[src/rtl/cpu_mem_arbiter.sv]
// Serializes the core's instruction-fetch and data-memory requests onto one
// single-ported bus, data access first, stalling the core until both complete.
module cpu_mem_arbiter #(
  parameter int unsigned TIMEOUT   = 255,
  parameter logic [31:0] ERR_RDATA = 32'h0000_0013
) (
  input  logic        clk,
  input  logic        rst,
  input  logic        IM_ren,
  input  logic [31:0] IM_raddr,
  output logic [31:0] IM_rdata,
  input  logic        DM_ren,
  input  logic [3:0]  DM_wen,
  input  logic [31:0] DM_addr,
  input  logic [31:0] DM_wdata,
  output logic [31:0] DM_rdata,
  output logic        waiting,
  output logic        mem_req,
  output logic [3:0]  mem_we,
  output logic [31:0] mem_addr,
  output logic [31:0] mem_wdata,
  input  logic        mem_ack,
  input  logic [31:0] mem_rdata,
  output logic        bus_err,
  output logic [31:0] stall_cnt
);

  typedef enum logic [1:0] {
    IDLE   = 2'd0,
    DM_ACC = 2'd1,
    IM_ACC = 2'd2,
    DONE   = 2'd3
  } state_t;

  localparam logic [7:0] TMO_LAST = 8'(TIMEOUT - 32'd1);

  state_t      state_r, state_nx_s;
  logic        dm_wr_s, dm_any_s, any_req_s, capture_s;
  logic        acc_s, expire_s, done_s;
  logic [31:0] im_addr_r, dm_addr_r, dm_wdata_r;
  logic [3:0]  dm_wen_r;
  logic        dm_wr_r, im_pend_r;
  logic [31:0] im_addr_nx_s, dm_addr_nx_s, dm_wdata_nx_s;
  logic [3:0]  dm_wen_nx_s;
  logic        dm_wr_nx_s, im_pend_nx_s;
  logic [7:0]  tmo_cnt_r;

  assign dm_wr_s   = (DM_wen != 4'hF);
  assign dm_any_s  = dm_wr_s | DM_ren;
  assign any_req_s = IM_ren | dm_any_s;
  assign capture_s = (state_r == IDLE) && any_req_s;
  assign acc_s     = (state_r == DM_ACC) || (state_r == IM_ACC);
  // An ack in the final allowed cycle takes precedence over the abort.
  assign expire_s  = acc_s && !mem_ack && (tmo_cnt_r == TMO_LAST);
  assign done_s    = acc_s && (mem_ack || expire_s);
  assign waiting   = !rst && (capture_s || acc_s);

  // Next-state selection and next values of the request latches.
  always_comb begin
    state_nx_s    = state_r;
    im_addr_nx_s  = im_addr_r;
    dm_addr_nx_s  = dm_addr_r;
    dm_wdata_nx_s = dm_wdata_r;
    dm_wen_nx_s   = dm_wen_r;
    dm_wr_nx_s    = dm_wr_r;
    im_pend_nx_s  = im_pend_r;
    case (state_r)
      IDLE: begin
        if (any_req_s) begin
          state_nx_s    = dm_any_s ? DM_ACC : IM_ACC;
          im_addr_nx_s  = IM_raddr;
          dm_addr_nx_s  = DM_addr;
          dm_wdata_nx_s = DM_wdata;
          dm_wen_nx_s   = DM_wen;
          dm_wr_nx_s    = dm_wr_s;
          im_pend_nx_s  = IM_ren;
        end else begin
          state_nx_s = IDLE;
        end
      end
      DM_ACC: begin
        if (done_s) begin
          state_nx_s = im_pend_r ? IM_ACC : DONE;
        end else begin
          state_nx_s = DM_ACC;
        end
      end
      IM_ACC: begin
        if (done_s) begin
          state_nx_s = DONE;
        end else begin
          state_nx_s = IM_ACC;
        end
      end
      DONE:    state_nx_s = IDLE;
      default: state_nx_s = IDLE;
    endcase
  end

  // State, request latches and the registered bus drive.
  always_ff @(posedge clk) begin
    if (rst) begin
      state_r    <= IDLE;
      im_addr_r  <= 32'd0;
      dm_addr_r  <= 32'd0;
      dm_wdata_r <= 32'd0;
      dm_wen_r   <= 4'hF;
      dm_wr_r    <= 1'b0;
      im_pend_r  <= 1'b0;
      mem_req    <= 1'b0;
      mem_we     <= 4'hF;
      mem_addr   <= 32'd0;
      mem_wdata  <= 32'd0;
    end else begin
      state_r    <= state_nx_s;
      im_addr_r  <= im_addr_nx_s;
      dm_addr_r  <= dm_addr_nx_s;
      dm_wdata_r <= dm_wdata_nx_s;
      dm_wen_r   <= dm_wen_nx_s;
      dm_wr_r    <= dm_wr_nx_s;
      im_pend_r  <= im_pend_nx_s;
      mem_req    <= (state_nx_s == DM_ACC) || (state_nx_s == IM_ACC);
      mem_we     <= ((state_nx_s == DM_ACC) && dm_wr_nx_s) ? dm_wen_nx_s : 4'hF;
      mem_addr   <= (state_nx_s == IM_ACC) ? im_addr_nx_s : dm_addr_nx_s;
      mem_wdata  <= dm_wdata_nx_s;
    end
  end

  // Per-access wait counter, restarted whenever a new access state is entered.
  always_ff @(posedge clk) begin
    if (rst) begin
      tmo_cnt_r <= 8'd0;
    end else if (state_nx_s != state_r) begin
      tmo_cnt_r <= 8'd0;
    end else if (acc_s) begin
      tmo_cnt_r <= tmo_cnt_r + 8'd1;
    end else begin
      tmo_cnt_r <= tmo_cnt_r;
    end
  end

  // Read-data capture, abort pulse and stall statistics.
  always_ff @(posedge clk) begin
    if (rst) begin
      IM_rdata  <= 32'd0;
      DM_rdata  <= 32'd0;
      bus_err   <= 1'b0;
      stall_cnt <= 32'd0;
    end else begin
      if ((state_r == DM_ACC) && done_s && !dm_wr_r) begin
        DM_rdata <= mem_ack ? mem_rdata : ERR_RDATA;
      end else begin
        DM_rdata <= DM_rdata;
      end
      if ((state_r == IM_ACC) && done_s) begin
        IM_rdata <= mem_ack ? mem_rdata : ERR_RDATA;
      end else begin
        IM_rdata <= IM_rdata;
      end
      bus_err   <= expire_s;
      stall_cnt <= waiting ? (stall_cnt + 32'd1) : stall_cnt;
    end
  end

endmodule

[config.mk]
export PLATFORM = asap7
export DESIGN_NAME = cpu_mem_arbiter
export DESIGN_NICKNAME = d
export VERILOG_FILES = /design/src/rtl/cpu_mem_arbiter.sv
export SDC_FILE = /design/constraint.sdc
export NUM_CORES = 1
export LEC_CHECK = 0
export BUFFER_PORTS_ARGS = -buffer_cell BUFx2_ASAP7_75t_R
export CAP_MARGIN = 5
export CORE_MARGIN = 1.5
export CORE_UTILIZATION = 50
export CORNER = WC
export CTS_BUF_LIST = BUFx4_ASAP7_75t_R
export CTS_CLUSTER_DIAMETER = 50
export DETAILED_ROUTE_END_ITERATION = 8
export PLACE_DENSITY = 0.76
export REMOVE_ABC_BUFFERS = 1
export SYNTH_ARGS = -nofsm -noshare
export SYNTH_HDL_FRONTEND = slang
export SYNTH_SLANG_ARGS = --single-unit
[constraint.sdc]
# times in ps, capacitances in fF
create_clock -name clk -period 570 [get_ports clk]
set_clock_uncertainty 20 [all_clocks]
set_input_delay 0 -clock clk [delete_from_list [all_inputs] [get_ports clk]]
set_output_delay 0 -clock clk [all_outputs]
set_load 1 [all_outputs]
==> qor.yml <==
sta:
  setup_viol: 1
  drv_slew: 0
  rsz0062_at_grt: "true"
  max_freq_mhz: 1730
  period_minus_slack_ps: 578
  holdWs_ps: 3.21
  post-route-period-util: 1.01
  final.setup.worst_slack_ps: -8.40
  hold_viol_final: 0
  tightest_slew_ps: 242
  slew_headroom: 0.243
worst_hold_path:
  min-delay-start: "DM_ren"
  hold_depth: 6
  min_to: "stall_cnt[12]"
  hp-class: "input port to flop"
pwr:
  leakagePower_nw: 2990
  p_sw_frac: 0.266
  p_int_mw: 0.734
  powerDensity_mw_per_mm2: 4440
  power_frac_comb: 0.225
  pwr-share-clk: 0.317
  total_power_mw: 1.00
  netSwitchingPower_mw: 0.267
  power_frac_seq: 0.458
  vdd_ir_drop_max_mv: 1.93
detailed_routing:
  drc: 0
  wl_m2_um: 1460
  wl_um: 5190
  vias: 15157
  drtIter0Drc: 346
  m3WireLength_um: 2740
  dr.pass1.iters: 6
  ant_nets: 0
  post_drt_via_cell_ratio: 6.78
  detail_route.wl_per_cell_um: 2.32
  route.m4.wl_um: 577
worst_setup_path:
  worst-path-stages: 9
  cp_top_family: "compound AO/OA/AOI/OAI gates"
  cpMaxStageDelayCell: "DFFHQNx1"
  crit_path_end_kind: "flop"
  crit_fanout: 50
  critPathBufInv: 3
  r2r_slack_ps: -8
  regToRegStartpoint: "state_r[0]"
  crit_chain: "BUFx2, NAND2x2, AO31x2, BUFx8, NAND2x1, OA211x2, BUFx2, OA211x2, AO21x1"
  r2r_end: "mem_addr[11]"
  slowest_delay_ps: 91
  arrival_ps: 695
  crit_required_ps: 687
  critPathLaunch: "state_r[0]"
  reg2reg_depth: 9
  crit_type: "flop to flop"
  setup.worst_path.start_class: "flop"
synth:
  ys_types: 33
  syn_inst: 1238
  syn_area_um2: 158
  syn_avg_cell_area_um2: 0.128
  ys_seq_area_frac: 0.454
  synth_top_area_frac: 0.454
  yosysWarnings: 1
  ys_seq_elements: 246
  synth_area_leaders: "DFFHQNx1, OA211x2, BUFx2, NAND2x1, INVx1"
  yosysTopAreaCell: "DFFHQNx1"
final_layout:
  antenna_cells: 0
  final_area_um2: 226
  area_growth_pct: 43.3
  fin_nets: 2215
  postLayoutCoreUtil: 0.728
  drive_gt1_frac: 0.659
placed_design:
  dpl_cell_area_um2: 170
  pre_cts_slack_ps: 18.4
  dpl.hpwl_um: 2390
  globalplace.congestion: 0.559
  port-buffer-count: 303
floorplan:
  die_w_um: 20.8
  fp.dieH_um: 20.8
  start_util: 0.508
  core-area_um2: 311
  io_pins: 304
  rows: 65
  die-area_um2: 431
clock_network:
  path_clk_slew_ps: 27
  clk_latency_ps: 143
  post-cts-setup-buffer-count: 0
  cts_root_buf: "BUFx4"
  tritoncts: "done"
  cts.sinks: 246
  cts_made_buffers: 45
  clockBufferDepth: 3
  htreeDepth: 2
global_routing:
  grt_max_degree: 90
  grt_pass1_wl_um: 6050
  overflow: 0
  grt_use_total: 0.106
  grt_pass1_vias: 12070
run:
  drv_cap: 0
status:
  run_status: "complete, but fails checks"
  violations: "setup timing"
[layout make-up]
class | count | area [um2]
Inverter | 179 | 7.87
Clock inverter | 7 | 0.481
Clock buffer | 66 | 6.74
Multi-Input combinational cell | 604 | 62.0
Fill cell | 1152 | 84.6
Timing Repair Buffer | 1002 | 73.6
Tap cell | 130 | 3.79
Sequential cell | 246 | 71.7
[cells in the final DEF (no fill, tap or decap), drive strengths merged]
master  instances
AND2           81
AND3           19
AND4            1
AND5            1
AO21           47
AO31            2
AO32           29
AOI21           5
AOI211          5
BUF          1068
DFFHQN        246
INV           186
NAND2         116
NAND3           1
NOR2           15
OA21            2
OA211         165
OAI21          11
OR2            36
OR3            32
OR4            10
OR5             6
XNOR2          18
XOR2            2
[synth_stat cells, drive strengths merged]
cell / instances
OR5: 6
BUF: 209
AND2: 81
OAI21: 11
AO31: 2
AOI211: 5
INV: 179
AO21: 47
NAND2: 116
OA21: 2
OR4: 10
XOR2: 2
OA211: 165
AOI21: 5
OR2: 36
OR3: 32
AND4: 1
DFFHQN: 246
AND3: 19
XNOR2: 18
NOR2: 15
NAND3: 1
AO32: 29
AND5: 1
[cells by family (layout without fill, tap and decap cells)]
kind of cell	count (synthesis)	in the layout	share of synthesized area
buffers and inverters	388	1254	0.153
AND/OR/NAND/NOR	318	318	0.181
flip-flops	246	246	0.454
XOR/XNOR	20	20	0.0206
AO/OA/AOI/OAI	266	266	0.191
[power groups by stage]
stage | clock [mW] | combinational, mW | sequential [mW]
after detailed placement | 0 | 0.145 | 0.471
after CTS | 0.310 | 0.183 | 0.457
after global placement | 0 | 0.144 | 0.470
after global routing | 0.331 | 0.233 | 0.460
final | 0.318 | 0.226 | 0.460
after floorplan | 0 | 0.110 | 0.470
[flip-flops by register name, summed over array words and instances, names as in the netlist, 8 cells and up]
name / count
dm_addr_r: 32
tmo_cnt_r: 8
im_addr_r: 32
stall_cnt: 32
DM_rdata: 32
dm_wdata_r: 32
IM_rdata: 32
mem_addr: 32
[worst max path at each step]
stage	end	slack [ps]
finish	mem_addr[11]	-8
global route	mem_addr[11]	-17
CTS	mem_addr[27]	6
detailed placement	stall_cnt[30]	18
global placement	stall_cnt[31]	23
floorplan	mem_we[3]	-404
[repair_timing]
| action | in CTS | in global routing |
|---|---|---|
| resized for setup | 0 | 5 |
| setup endpoints to repair | 0 | 11 |
| hold buffers | 314 | 353 |
| hold endpoints to repair | 227 | 218 |
[worst min-delay path: stages]
cell and delay [ps]:
BUFx2 19, BUFx2 23, BUFx2 25, NOR2x1 16, AO31x2 44, OA211x2 52
[per-stage QoR]
step,setup TNS [ps],cells
floorplan,-62347,1029
global placement,0,1494
detailed placement,0,1494
CTS,0,1881
global route,-61.6,2234
finish,-8.40,2234
[metal layers]
layer | track usage | part of all wire | up-vias
M1 | - | - | 5617
M2 | 0.211 | 0.28 | 7813
M3 | 0.226 | 0.53 | 1381
M4 | 0.0338 | 0.11 | 346
M5 | 0.0463 | 0.078 | 0
M6 | 0 | 0 | 0
M7 | 0 | 0 | -
No activity file was read; power rests on OpenSTA's default activity.
